<file path="src/rtl/mem_s.sv">
// RV32 MEM stage: issues loads/stores on a req/ack data bus, stalls until the access completes,
// and registers the MEM/WB outputs that also feed forwarding back into EX.
module mem_s #(
    parameter int TIMEOUT_CYC = 256
) (
    input  logic        clk,
    input  logic        rst_n,
    input  logic        exmem_valid,
    input  logic [6:0]  exmem_op,
    input  logic [2:0]  exmem_funct3,
    input  logic [31:0] exmem_result,
    input  logic [31:0] exmem_sData,
    input  logic [4:0]  exmem_rd,
    input  logic        exmem_regwrite,
    output logic        dmem_req,
    output logic        dmem_we,
    output logic [31:0] dmem_addr,
    output logic [31:0] dmem_wdata,
    output logic [3:0]  dmem_be,
    input  logic        dmem_ack,
    input  logic [31:0] dmem_rdata,
    output logic        stall,
    output logic        memwb_valid,
    output logic [31:0] memwb_result,
    output logic [4:0]  memwb_rd,
    output logic        memwb_regwrite,
    output logic        err_misalign,
    output logic        err_timeout
);
    localparam int CNT_W = $clog2(TIMEOUT_CYC);
    localparam logic [CNT_W-1:0] CNT_LAST = CNT_W'(TIMEOUT_CYC - 1);

    typedef enum logic {IDLE, REQ} state_t;

    function automatic logic [3:0] store_be(input logic [2:0] f3, input logic [1:0] lane);
        case (f3[1:0])
            2'b00:   return 4'b0001 << lane;
            2'b01:   return lane[1] ? 4'b1100 : 4'b0011;
            default: return 4'b1111;
        endcase
    endfunction

    function automatic logic [31:0] store_data(input logic [2:0] f3, input logic [31:0] s);
        case (f3[1:0])
            2'b00:   return {4{s[7:0]}};
            2'b01:   return {2{s[15:0]}};
            default: return s;
        endcase
    endfunction

    function automatic logic [31:0] load_align(input logic [2:0] f3, input logic [1:0] lane,
                                               input logic [31:0] w);
        logic [7:0]  b;
        logic [15:0] h;
        b = 8'(w >> {lane, 3'b000});
        h = lane[1] ? w[31:16] : w[15:0];
        case (f3)
            3'b000:  return {{24{b[7]}}, b};
            3'b001:  return {{16{h[15]}}, h};
            3'b100:  return {24'h0, b};
            3'b101:  return {16'h0, h};
            default: return w;
        endcase
    endfunction

    state_t      state_q, state_d;
    logic [CNT_W-1:0] cnt_q, cnt_d;
    logic        we_q, we_d;
    logic [31:0] addr_q, addr_d;
    logic [31:0] wdata_q, wdata_d;
    logic [3:0]  be_q, be_d;
    logic [2:0]  f3_q, f3_d;
    logic [1:0]  lane_q, lane_d;
    logic [4:0]  rd_q, rd_d;
    logic        rw_q, rw_d;
    logic        memwb_valid_q, memwb_valid_d;
    logic [31:0] memwb_result_q, memwb_result_d;
    logic [4:0]  memwb_rd_q, memwb_rd_d;
    logic        memwb_regwrite_q, memwb_regwrite_d;
    logic        err_mis_q, err_mis_d;
    logic        err_to_q, err_to_d;

    logic is_load, is_store, mem_op, f3_legal, aligned, start, bad, timeout_hit;

    always_comb begin
        is_load  = (exmem_op == 7'b0000011);
        is_store = (exmem_op == 7'b0100011);
        mem_op   = exmem_valid & (is_load | is_store);
        f3_legal = is_load ? (exmem_funct3 inside {3'b000, 3'b001, 3'b010, 3'b100, 3'b101})
                           : (exmem_funct3 inside {3'b000, 3'b001, 3'b010});
        case (exmem_funct3[1:0])
            2'b01:   aligned = ~exmem_result[0];
            2'b10:   aligned = (exmem_result[1:0] == 2'b00);
            default: aligned = 1'b1;
        endcase
        start       = mem_op & f3_legal & aligned;
        bad         = mem_op & ~(f3_legal & aligned);
        timeout_hit = (state_q == REQ) & ~dmem_ack & (cnt_q == CNT_LAST);
    end

    always_comb begin
        state_d          = state_q;
        cnt_d            = cnt_q;
        we_d             = we_q;
        addr_d           = addr_q;
        wdata_d          = wdata_q;
        be_d             = be_q;
        f3_d             = f3_q;
        lane_d           = lane_q;
        rd_d             = rd_q;
        rw_d             = rw_q;
        memwb_valid_d    = 1'b0;
        memwb_result_d   = memwb_result_q;
        memwb_rd_d       = memwb_rd_q;
        memwb_regwrite_d = 1'b0;
        err_mis_d        = 1'b0;
        err_to_d         = err_to_q;
        case (state_q)
            IDLE: begin
                if (start) begin
                    state_d = REQ;
                    cnt_d   = '0;
                    we_d    = is_store;
                    addr_d  = {exmem_result[31:2], 2'b00};
                    wdata_d = is_store ? store_data(exmem_funct3, exmem_sData) : 32'h0;
                    be_d    = is_store ? store_be(exmem_funct3, exmem_result[1:0]) : 4'b0000;
                    f3_d    = exmem_funct3;
                    lane_d  = exmem_result[1:0];
                    rd_d    = exmem_rd;
                    rw_d    = exmem_regwrite;
                end else if (bad) begin
                    err_mis_d = 1'b1;
                end else if (exmem_valid) begin
                    memwb_valid_d    = 1'b1;
                    memwb_result_d   = exmem_result;
                    memwb_rd_d       = exmem_rd;
                    memwb_regwrite_d = exmem_regwrite;
                end
            end
            REQ: begin
                if (dmem_ack) begin
                    state_d          = IDLE;
                    cnt_d            = '0;
                    memwb_valid_d    = 1'b1;
                    memwb_rd_d       = rd_q;
                    memwb_regwrite_d = ~we_q & rw_q;
                    if (!we_q) memwb_result_d = load_align(f3_q, lane_q, dmem_rdata);
                end else if (timeout_hit) begin
                    // Abort: the slot leaves as a bubble so the pipeline can move on.
                    state_d  = IDLE;
                    cnt_d    = '0;
                    err_to_d = 1'b1;
                end else begin
                    cnt_d = cnt_q + CNT_W'(1);
                end
            end
            default: state_d = IDLE;
        endcase
    end

    always_ff @(posedge clk or negedge rst_n) begin
        if (!rst_n) begin
            state_q          <= IDLE;
            cnt_q            <= '0;
            we_q             <= 1'b0;
            addr_q           <= 32'h0;
            wdata_q          <= 32'h0;
            be_q             <= 4'h0;
            f3_q             <= 3'h0;
            lane_q           <= 2'h0;
            rd_q             <= 5'h0;
            rw_q             <= 1'b0;
            memwb_valid_q    <= 1'b0;
            memwb_result_q   <= 32'h0;
            memwb_rd_q       <= 5'h0;
            memwb_regwrite_q <= 1'b0;
            err_mis_q        <= 1'b0;
            err_to_q         <= 1'b0;
        end else begin
            state_q          <= state_d;
            cnt_q            <= cnt_d;
            we_q             <= we_d;
            addr_q           <= addr_d;
            wdata_q          <= wdata_d;
            be_q             <= be_d;
            f3_q             <= f3_d;
            lane_q           <= lane_d;
            rd_q             <= rd_d;
            rw_q             <= rw_d;
            memwb_valid_q    <= memwb_valid_d;
            memwb_result_q   <= memwb_result_d;
            memwb_rd_q       <= memwb_rd_d;
            memwb_regwrite_q <= memwb_regwrite_d;
            err_mis_q        <= err_mis_d;
            err_to_q         <= err_to_d;
        end
    end

    // rst_n gates stall so an asserted reset releases the pipeline without waiting for an edge.
    assign stall = rst_n & ((state_q == IDLE) ? start : (~dmem_ack & ~timeout_hit));

    assign dmem_req       = (state_q == REQ);
    assign dmem_we        = we_q;
    assign dmem_addr      = addr_q;
    assign dmem_wdata     = wdata_q;
    assign dmem_be        = be_q;
    assign memwb_valid    = memwb_valid_q;
    assign memwb_result   = memwb_result_q;
    assign memwb_rd       = memwb_rd_q;
    assign memwb_regwrite = memwb_regwrite_q;
    assign err_misalign   = err_mis_q;
    assign err_timeout    = err_to_q;
endmodule

</file>
<file path="config.mk">
export PLATFORM = ihp-sg13g2
export DESIGN_NAME = mem_s
export DESIGN_NICKNAME = d
export VERILOG_FILES = /design/src/rtl/mem_s.sv
export SDC_FILE = /design/constraint.sdc
export NUM_CORES = 1
export LEC_CHECK = 0
export BUFFER_PORTS_ARGS = -buffer_cell sg13g2_buf_2
export CAP_MARGIN = 20
export CORE_ASPECT_RATIO = 0.8
export CORE_MARGIN = 24
export CORE_UTILIZATION = 55
export DETAILED_ROUTE_END_ITERATION = 6
export HOLD_SLACK_MARGIN = 0.12
export PLACE_DENSITY = 0.86
export SETUP_SLACK_MARGIN = 0.1
export SKIP_CTS_REPAIR_TIMING = 1
export SLEW_MARGIN = 15
export SYNTH_ARGS = -nofsm -noshare
export SYNTH_HDL_FRONTEND = slang
export SYNTH_SLANG_ARGS = --single-unit
export TNS_END_PERCENT = 30
</file>
<file path="constraint.sdc">
create_clock -name clk -period 2.7 [get_ports clk]
set_clock_uncertainty 0.1 [all_clocks]
set_input_delay 0.27 -clock clk [delete_from_list [all_inputs] [get_ports clk]]
set_output_delay 0.27 -clock clk [all_outputs]
set_load 0.01 [all_outputs]
</file>
== After elaboration in Yosys (flattened, before gate mapping) ==
Cells that the tools add are included.

* $add $sub $neg: 1
* Multiply operators: 0
* Divide/modulo/power cells: 0
* Order comparisons: 0
* Equality and inequality tests: 18
* Shift operators: 2
* Mux-type cells: 42
* Bitwise logic cells: 17
* Reduce and logical (&&, ||, !) cells: 10

{| class="wikitable"
|+ Operators with widths
! kind !! count
|-
| $mux W32 || 6
|-
| $pmux W32 S2 || 2
|-
| $pmux W32 S4 || 1
|-
| $shr A32 B5 Y8 || 1
|-
| $mux W8 || 3
|-
| $mux W5 || 4
|-
| $mux W1 || 16
|-
| $mux W16 || 1
|-
| $pmux W8 S2 || 1
|-
| $eq A3 B3 Y1 const B || 4
|-
| $ne A2 B2 Y1 const B || 6
|-
| $and A1 B1 Y1 || 10
|-
| $pmux W5 S2 || 1
|-
| $add A8 B1 Y8 const B || 1
|-
| $eq A8 B8 Y1 const B || 1
|-
| $mux W4 || 2
|-
| $pmux W1 S2 || 4
|-
| $pmux W4 S2 || 1
|-
| $eq A7 B2 Y1 const B || 1
|-
| $eq A7 B6 Y1 const B || 1
|-
| $eq A3 B1 Y1 const B || 2
|-
| $logic_not A3 Y1 || 2
|-
| $not A1 Y1 || 6
|-
| $reduce_and A5 Y1 || 1
|-
| other kinds (11) || 12
|}

* Flip-flop bits (word level): 128
* Bits in latches: 0
* RAM bits: 0
* ROM bits: 0
* Bits of input ports: 116
* Word-level logic and storage cells: 106
* Memories: 0

== Depth between registers and ports, before layout ==
Gate-level depths: netlist of the first run.

* Depth in word-level cells: 9
* Depth in mapped cells: 8
* Depth with buffers taken out: 5

== Worst setup path before layout of the first run ==
Ideal clock, no wire load.

* Kind: in2out
* Start point: input exmem_result[0]
* End point: output stall
* Arrival: 1.015 ns
* Path slack: 1.315 ns
* Cell stages on the path: 7
* Path buffers: 2
* Cell sequence: buf_1 -> nor4_1 -> a21o_1 -> nand2b_1 -> buf_8 -> o21ai_1 -> and2_1

* Cells in the longest elaborated chain, start to end: 5
* Elaborated cells between the ends (all ways): 6

{| class="wikitable"
|+ Ends and longest elaborated chain
! what !! line !! text
|-
| start: declaration || 11 || <nowiki>input logic [31:0] exmem_result,</nowiki>
|-
| $logic_not A2 Y1 / $not A1 Y1 (equally long branches) || 93, 92 ||
|-
| $pmux W1 S2 * || 91 || <nowiki>case (exmem_funct3[1:0])</nowiki>
|-
| $and A1 B1 Y1 * || 96 || <nowiki>start = mem_op & f3_legal & aligned;</nowiki>
|-
| $mux W1 * || 200 || <nowiki>assign stall = rst_n & ((state_q == IDLE) ? start : (~dmem_ack & ~timeout_hit));</nowiki>
|-
| $and A1 B1 Y1 * || 200 ||
|-
| end: declaration || 22 || <nowiki>output logic stall,</nowiki>
|}

Mark *: on every way between the ends. The rest lies on a longest branch, timed or not.

== Worst setup path in the final report of the first run ==
* Start point: input exmem_op[6]
* End point: output stall

* Cells in the longest elaborated chain, start to end: 7
* Elaborated cells between the ends (all ways): 9

{| class="wikitable"
|+ Ends and longest elaborated chain
! what !! line !! text
|-
| start: declaration || 9 || <nowiki>input logic [6:0] exmem_op,</nowiki>
|-
| $eq A7 B2 Y1 / $eq A7 B6 Y1 (equally long branches) || 86, 87 ||
|-
| $or A1 B1 Y1 || 88 || <nowiki>mem_op = exmem_valid & (is_load | is_store);</nowiki>
|-
| $and A1 B1 Y1 || 88 ||
|-
| $and A1 B1 Y1 * (2 in a row) || 96 ||
|-
| $mux W1 * || 200 ||
|-
| $and A1 B1 Y1 * || 200 ||
|}

Marks and branches as above.

==> reports/qor.yml, run 1 <==
status: "finished, violations left"
violations: "max-fanout violations"
timing.final.crit_share: 0.860
drt_iter0_markers: 560
maxCapViolCount: 0
period_needed_ps: 2320
start_util: 0.562
finalNetCount: 1175
drtAntennaViolNets: 0
synth-main-ff-cell: "dfrbpq_1"
post_synth.cell_area_avg_um2: 17.6
maxSlewViolCount: 0
wl_per_cell_um: 33.7
dp_slack_ps: 909
clkTransAtPathRegs_ps: 20
path_buf_inv: 4
synth.cell_area_um2: 11800
synth_commonest_cells: "dfrbpq_1 (128), o21ai_1 (92), nand2_1 (75)"
setup_violations: 0
antenna_cells: 0
synth_area_leader_cell: "dfrbpq_1"
die_y_um: 179
cpPeakStageDelay_ps: 400
clockBufferDepth: 3
antenna_found_initial: 0
ys_ff_latch: 128
setup_slack_ps: 379
place_congestion: 0.609
tritoncts: "built"
drive_above_1_share: 0.264
grt_max_degree: 17
hold_violations: 0
leakagePower_nw: 436
fmax_ghz: 0.431
worstPathCellList: "dlygate4sd3_1 -> buf_2 -> nor2_1 -> dlygate4sd3_1 -> nand4_1 -> nand2b_1 -> o21ai_1 -> and2_1 -> buf_2"
slew_headroom: 0.834
num_tap_cells: 0
synth.most_common_cell: "dfrbpq_1"
critical_path.endpoint_type: "primary output"
die_width_um: 212
clock_latency_ps: 360
powerDensity_nw_per_um2: 344
num_rows: 34
hold_class: "in -> reg"
r2r_slack_ps: 1010
ys_warn_count: 1
ir_drop_mv: 4.01
synth_top_area_share: 0.530
yosysSeqAreaShare: 0.530
nFillCells: 781
grt_pass1_wl_mm: 46.7
clock-sinks: 128
wl_mm: 35.6
portBuffers: 225
area_delta_synth_final_pct: 41.1
multiInputGateArea_um2: 4720
crit_required_ps: 2330
instances_no_fill: 1057
design.core.area_um2: 21000
vias: 6770
dp.final_hpwl_mm: 24.9
tns_ps: 0
regArea_um2: 6270
dr_wl_metal4_mm: 2.14
crit_fanout: 6
overflow: 0
dieArea_um2: 38000
min_from: "exmem_sData[10]"
crit_type: "in -> out"
ys_types: 30
startpoint_type: "input pin"
r2r_cells: 6
grt_pass1_vias: 6277
synth_cells: 672
drv_fanout: 1
cp.arrival_ps: 1950
numCtsBuffers: 49
clockRootBuffer: "buf_8"
totalPowerFinal_mw: 5.74
h-tree-depth: 5
dr_wl_metal3_mm: 15.2
drt-metal2-wl_mm: 18.3
drc: 0
reg2reg_from: "dmem_req"
reg2reg_to: "rd_q[2]"
vias_per_cell: 6.40
worst_pin_slew_ps: 416
drt_first_pass_iters: 4
critPathSlowestCell: "dlygate4sd3_1"
track_usage: 0.109
min_path_cells: 4
dp.cells: 922
synth.area.top_cells: "dfrbpq_1 (53%), mux2_1 (8.1%), o21ai_1 (7.1%), nand2_1 (4.6%), a21oi_1 (4.3%)"
ioPinCount: 228
rsz0062_at_grt: "no"
min_to: "dmem_wdata[10]"
path_delay_family: "buffers and inverters"
==> kinds of logic after synthesis <==
group,share of synthesized area
AOI/OAI and AO/OA,0.155
buffers and inverters,0.0704
DFF,0.530
muxes,0.0813
other,0.000614
and+or+nand+nor,0.163
==> per-stage QoR <==
step,utilization,cell area (um2),hold WS [ps]
CTS,0.727,15300,-10.6
finish,0.794,16700,110
floorplan,-,11800,163
detailed placement,0.655,13800,175
global placement,0.655,13800,171
global route,0.794,16700,120
==> how the worst max path moves through the flow <==
| stage | startpoint | endpoint | slack, ps | depth (start not counted) |
|---|---|---|---|---|
| after floorplan | exmem_result[0] | stall | 1310 | 7 |
| after global placement | exmem_valid | dmem_addr[29] | 970 | 7 |
| after CTS | dmem_req | stall | 830 | 5 |
| after global routing | exmem_op[6] | stall | 280 | 9 |
| final | exmem_op[6] | stall | 380 | 9 |
| after detailed placement | exmem_valid | dmem_addr[28] | 910 | 7 |
==> power by group <==
part           switching [mW]  total [mW]  internal, mW
registers              0.0477        2.74          2.69
clock network           0.725        2.48          1.75
logic                   0.262       0.527         0.264
==> state kept, by name, summed over array words and instances, names as in the netlist, 2 cells and up <==
| register | count |
|---|---|
| dmem_be | 4 |
| rd_q | 5 |
| cnt_q | 8 |
| dmem_addr | 30 |
| memwb_result | 32 |
| dmem_wdata | 32 |
| lane_q | 2 |
| f3_q | 3 |
| memwb_rd | 5 |
==> placed cells by master, fill, tap and decap left out, types with 4 or more instances in the layout <==
cell type      synthesis  layout
buf_2                 12     226
dfrbpq_1             128     128
o21ai_1               92      92
dlygate4sd3_1          0      86
buf_1                 29      80
nand2_1               75      75
a21oi_1               56      56
mux2_1                53      53
buf_8                  4      33
inv_1                 28      28
nor2_1                27      27
nor2b_1               22      22
and2_1                19      19
nor4_1                17      17
a221oi_1              16      16
buf_16                 3      16
a21o_1                13      13
nand3b_1              13      13
nand2b_1              12      12
nor3_1                11      11
nand3_1                7       7
or2_1                  7       7
a22oi_1                6       6
and3_1                 4       4
==> worst register-to-register path, stage delays in order, from the launching register on <==
cell and delay (ps):
dfrbpq_1 200, nor2b_2 110, nand4_1 220, nand2b_1 260, buf_1 260, buf_1 220, mux2_1 200
==> layer usage <==
layer   vias to the layer above  track usage  share of wire
Metal1                     3211            -              -
Metal5                        -            0              0
Metal2                     3244        0.269           0.51
Metal4                        0      0.00107          0.060
Metal3                      315        0.179           0.43
==> final cells by class <==
cell class,instances,share of cell area
Clock buffer,49,0.0901
Multi-Input combinational cell,458,0.283
Tie cell,2,0.000869
Timing Repair Buffer,392,0.242
Inverter,28,0.00913
Sequential cell,128,0.376
Power figures use the tool's default switching activity.
==> inputs of run 2 (changes only) <==
CORE_ASPECT_RATIO = unset   (was 0.8)
==> run 2 against run 1 <==
Compared with the run above:
- the flow still finishes with violations (max-fanout violations)
- sequential share of layout area is 0.23 points higher
- routed wire length is 2.0% higher
- cell count is 0.66% lower
- final area is 0.61% lower
- utilization is 0.46 points lower
- first-iteration DRC count is 4.8% higher
- combinational power is 2% lower
- hold slack hardly changed
- via count is 0.87% lower
- clock power hardly changed
- sequential power hardly changed
- global-route usage is 0.65 points lower
- critical path type unchanged
==> reports/qor.yml, run 2 (synthesized netlist as in run 1, its figures left out) <==
p_int_mw: 4.70
dr_wl_metal3_mm: 15.4
drv_fanout: 1
switching_share: 0.180
hold_violations: 0
wl_per_cell_um: 34.6
p_comb_frac: 0.090
worstSetupStartpoint: "exmem_op[4]"
drive_above_1_share: 0.270
maxCapViolCount: 0
design.core.area_um2: 21000
antenna_found_initial: 0
worst_pin_slew_ps: 355
die_width_um: 195
setup_slack_ps: 561
drt_iter0_markers: 587
drc: 0
crit_type: "in -> out"
place_congestion: 0.588
wl_mm: 36.3
reg2reg_to: "memwb_result[21]"
portBuffers: 225
reg2reg_from: "lane_q[1]"
dp_slack_ps: 769
fmax_ghz: 0.467
rsz0062_at_grt: "no"
clockBufferDepth: 3
cp.arrival_ps: 1770
drt-metal2-wl_mm: 18.9
h-tree-depth: 5
whs_ps: 110
status: "finished, violations left"
r2r_cells: 8
overflow: 0
layout_common_cells: "buf_2 (229), dfrbpq_1 (128), o21ai_1 (92)"
violations: "max-fanout violations"
r2r_slack_ps: 990
critPathSlowestCell: "dlygate4sd3_1"
finalNetCount: 1168
ir_drop_mv: 10.0
crit_fanout: 7
track_usage: 0.103
clock_latency_ps: 360
power_switching_mw: 1.03
dp.final_hpwl_mm: 24.4
grt_pass1_wl_mm: 44.4
crit_path_end: "stall"
period_needed_ps: 2140
clockRootBuffer: "buf_8"
clkPwrFrac: 0.433
slew_headroom: 0.858
drt_first_pass_iters: 5
clkTransAtPathRegs_ps: 20
nFillCells: 763
vias_per_cell: 6.39
num_rows: 38
num_tap_cells: 0
start_util: 0.563
antenna_cells: 0
numCtsBuffers: 49
leakagePower_nw: 446
clock-sinks: 128
critical_path.endpoint_type: "primary output"
dieArea_um2: 37900
cp_common_cell: "buf_2"
setup_violations: 0
area_delta_synth_final_pct: 40.3
maxSlewViolCount: 0
drtAntennaViolNets: 0
hold_class: "in -> reg"
grt_pass1_vias: 6061
dr_wl_metal4_mm: 2.03
worstPathCellList: "dlygate4sd3_1 -> buf_2 -> nor2_1 -> nand4_1 -> nand2b_1 -> buf_1 -> o21ai_1 -> and2_1 -> buf_2"
cpPeakStageDelay_ps: 370
layout_commonest_cell: "buf_2"
crit_required_ps: 2330
tns_ps: 0
startpoint_type: "input pin"
vias: 6711
ioPinCount: 228
powerDensity_nw_per_um2: 345
tritoncts: "built"
grt_max_degree: 17
die_y_um: 195
timing.final.crit_share: 0.792
seqPwrFrac: 0.478
## run 2: cell types whose count changed in the layout (fill, tap and decap cells not counted), sizes merged
cell and delta:
dlygate4sd3 -7
## run 2: metrics by stage
stage | util | std cells | cell area [um2] | power [mW]
2_1_floorplan | - | 673 | 11800 | 2.94
3_3_place_gp | 0.656 | 922 | 13800 | 3.16
3_5_place_dp | 0.656 | 922 | 13800 | 3.17
4_1_cts | 0.728 | 971 | 15300 | 5.63
5_1_grt | 0.789 | 1050 | 16600 | 5.88
6_report | 0.789 | 1050 | 16600 | 5.73
## run 2: power by group through the flow
stage	Combinational [mW]	Clock (mW)	Sequential [mW]
final	0.515	2.48	2.74
after global routing	0.553	2.58	2.74
after CTS	0.423	2.47	2.73
after detailed placement	0.420	0	2.75
after global placement	0.411	0	2.75
after floorplan	0.184	0	2.76
## run 2: worst max-delay path: cells and delay by family
| kind | cells | cell delay (ps) |
|---|---|---|
| simple gates | 4 | 680 |
| buf+inv | 4 | 740 |
| compound gates | 1 | 80 |
## run 2: worst min-delay path by stage
stage	start	endpoint	slack (ps)	cells past startpoint
after global placement	dmem_wdata[31]	dmem_wdata[31]	170	2
final	dmem_rdata[9]	memwb_result[9]	110	3
after floorplan	rw_q	memwb_regwrite	160	2
after CTS	exmem_funct3[2]	f3_q[2]	-20	3
after global routing	exmem_funct3[1]	dmem_wdata[29]	120	4
after detailed placement	dmem_wdata[27]	dmem_wdata[27]	180	2
## run 2: routing by layer
layer	vias to the layer above	share of wire	global-route usage
Metal2	3201	0.52	0.242
Metal3	300	0.42	0.174
Metal4	4	0.056	0.00241
Metal5	-	0.00044	0
Metal1	3206	-	-
## run 2: area by class of cell
| class | instances | area (um2) | share of cell area |
|---|---|---|---|
| clock buffers | 49 | 1500 | 0.0906 |
| inverters | 28 | 152 | 0.00918 |
| multi-input cells | 458 | 4720 | 0.284 |
| flip-flops and latches | 128 | 6270 | 0.378 |
| tie cells | 2 | 14.5 | 0.000875 |
| repair buffers | 385 | 3930 | 0.237 |
==> inputs of run 3 (changes only) <==
CORE_UTILIZATION = 52   (was 55)
PLACE_DENSITY = 0.82   (was 0.86)
clock period = 2.1 ns   (was 2.7 ns; I/O delays follow)
==> run 3 against run 2 <==
Compared with the run above:
- die area increased by 4.3%
- sequential power increased by 28%
- combinational power increased by 41%
- hold slack improved by 48 ps
- register-to-register slack got worse by 540 ps
- utilization decreased by 0.90 points
- worst setup slack got worse by 290 ps
- cell count increased by 4.7%
- the flow still finishes with violations (max-fanout violations)
- critical path depth decreased by 1
- flip-flop and latch count unchanged
==> reports/qor.yml, run 3 (synthesized netlist as in run 1, its figures left out) <==
status: "finished, violations left"
violations: "max-fanout violations"
drt_first_pass_iters: 4
worstPathCellList: "nor2b_2 -> nand4_1 -> buf_2 -> nand2b_1 -> buf_2 -> o21ai_1 -> and2_1 -> buf_2"
fmax_ghz: 0.546
ioPinCount: 228
dp.final_hpwl_mm: 24.5
ir_drop_mv: 8.35
drv_fanout: 1
power_switching_mw: 1.34
grt_pass1_wl_mm: 44.7
clockBufferDepth: 3
crit_path_end: "stall"
h-tree-depth: 5
wl_per_cell_um: 34.0
startpoint_type: "flop"
clkTransAtPathRegs_ps: 20
antenna_found_initial: 0
drt-metal2-wl_mm: 18.8
clock_latency_ps: 360
dieArea_um2: 39500
leakagePower_nw: 494
setup_violations: 0
area_delta_synth_final_pct: 46.5
place_congestion: 0.604
drc: 0
crit_fanout: 8
maxCapViolCount: 0
layout_commonest_cell: "buf_2"
cp_common_cell: "buf_2"
r2r_cells: 7
clockRootBuffer: "buf_8"
hold_class: "in -> reg"
grt_max_degree: 17
p_int_mw: 6.09
vias_per_cell: 6.41
num_tap_cells: 0
numCtsBuffers: 49
drt_iter0_markers: 667
timing.final.crit_share: 0.872
track_usage: 0.101
powerDensity_nw_per_um2: 429
reg2reg_from: "dmem_req"
critPathSlowestCell: "dfrbpq_1"
wl_mm: 37.4
worstSetupStartpoint: "dmem_req"
start_util: 0.532
portBuffers: 225
finalNetCount: 1217
dr_wl_metal4_mm: 2.51
die_width_um: 199
rsz0062_at_grt: "no"
design.core.area_um2: 22200
tns_ps: 0
drtAntennaViolNets: 0
cp.arrival_ps: 1520
cpPeakStageDelay_ps: 200
clkPwrFrac: 0.429
crit_required_ps: 1790
r2r_slack_ps: 450
drive_above_1_share: 0.263
critical_path.endpoint_type: "primary output"
p_comb_frac: 0.098
totalPowerFinal_mw: 7.43
hold_violations: 0
maxSlewViolCount: 0
layout_common_cells: "buf_2 (233), dfrbpq_1 (128), dlygate4sd3_1 (118)"
overflow: 0
grt_pass1_vias: 6104
vias: 7048
crit_type: "reg -> out"
slew_headroom: 0.843
clock-sinks: 128
switching_share: 0.180
period_needed_ps: 1830
die_y_um: 199
num_rows: 39
dr_wl_metal3_mm: 16.1
reg2reg_to: "memwb_result[21]"
antenna_cells: 0
worst_pin_slew_ps: 393
seqPwrFrac: 0.474
tritoncts: "built"
==> run 3: how the worst min path moves through the flow <==
stage,start,end,slack [ps],cells past startpoint
after global placement,memwb_result[29],memwb_result[29],170,2
after floorplan,rw_q,memwb_regwrite,160,2
after CTS,exmem_result[25],dmem_addr[25],-90,2
after detailed placement,err_timeout,err_timeout,180,1
after global routing,dmem_rdata[7],memwb_result[7],160,5
final,dmem_rdata[7],memwb_result[7],160,5
==> run 3: area by class of cell <==
| cell class | instances | area, um2 |
|---|---|---|
| tie cells | 2 | 14.5 |
| multi-input cells | 458 | 4720 |
| clock buffers | 49 | 1500 |
| repair buffers | 434 | 4670 |
| fillers | 783 | 4880 |
| inverters | 28 | 152 |
| flip-flops and latches | 128 | 6270 |
==> run 3: power groups by stage <==
stage	sequential [mW]	combinational [mW]	clock, mW
after floorplan	3.55	0.237	0
after detailed placement	3.54	0.549	0
after CTS	3.51	0.553	3.18
after global routing	3.53	0.778	3.31
after global placement	3.53	0.537	0
final	3.52	0.727	3.19
==> run 3: routing by layer <==
| metal | GRT usage | vias up | share of wire |
|---|---|---|---|
| Metal3 | 0.170 | 411 | 0.43 |
| Metal4 | 0.00282 | 8 | 0.067 |
| Metal5 | 0 | - | 0.00078 |
| Metal1 | - | 3298 | - |
| Metal2 | 0.239 | 3331 | 0.50 |
==> run 3: metrics by stage <==
step                 util  cell area [um2]  hold slack, ps  setup slack [ps]  instances
detailed placement  0.625            13900             176               420        929
finish              0.780            17300             157               269       1099
CTS                 0.692            15400           -85.8               179        978
floorplan               -            11800             163               825        673
global placement    0.625            13900             172               478        929
global route        0.780            17300             159               147       1099
==> run 3: worst max-delay path: cells and delay by family (launching register included) <==
family,cells,cell delay [ps]
AO/OA/AOI/OAI,1,70
buffers and inverters,3,400
flip-flops,1,200
AND/OR/NAND/NOR,4,490
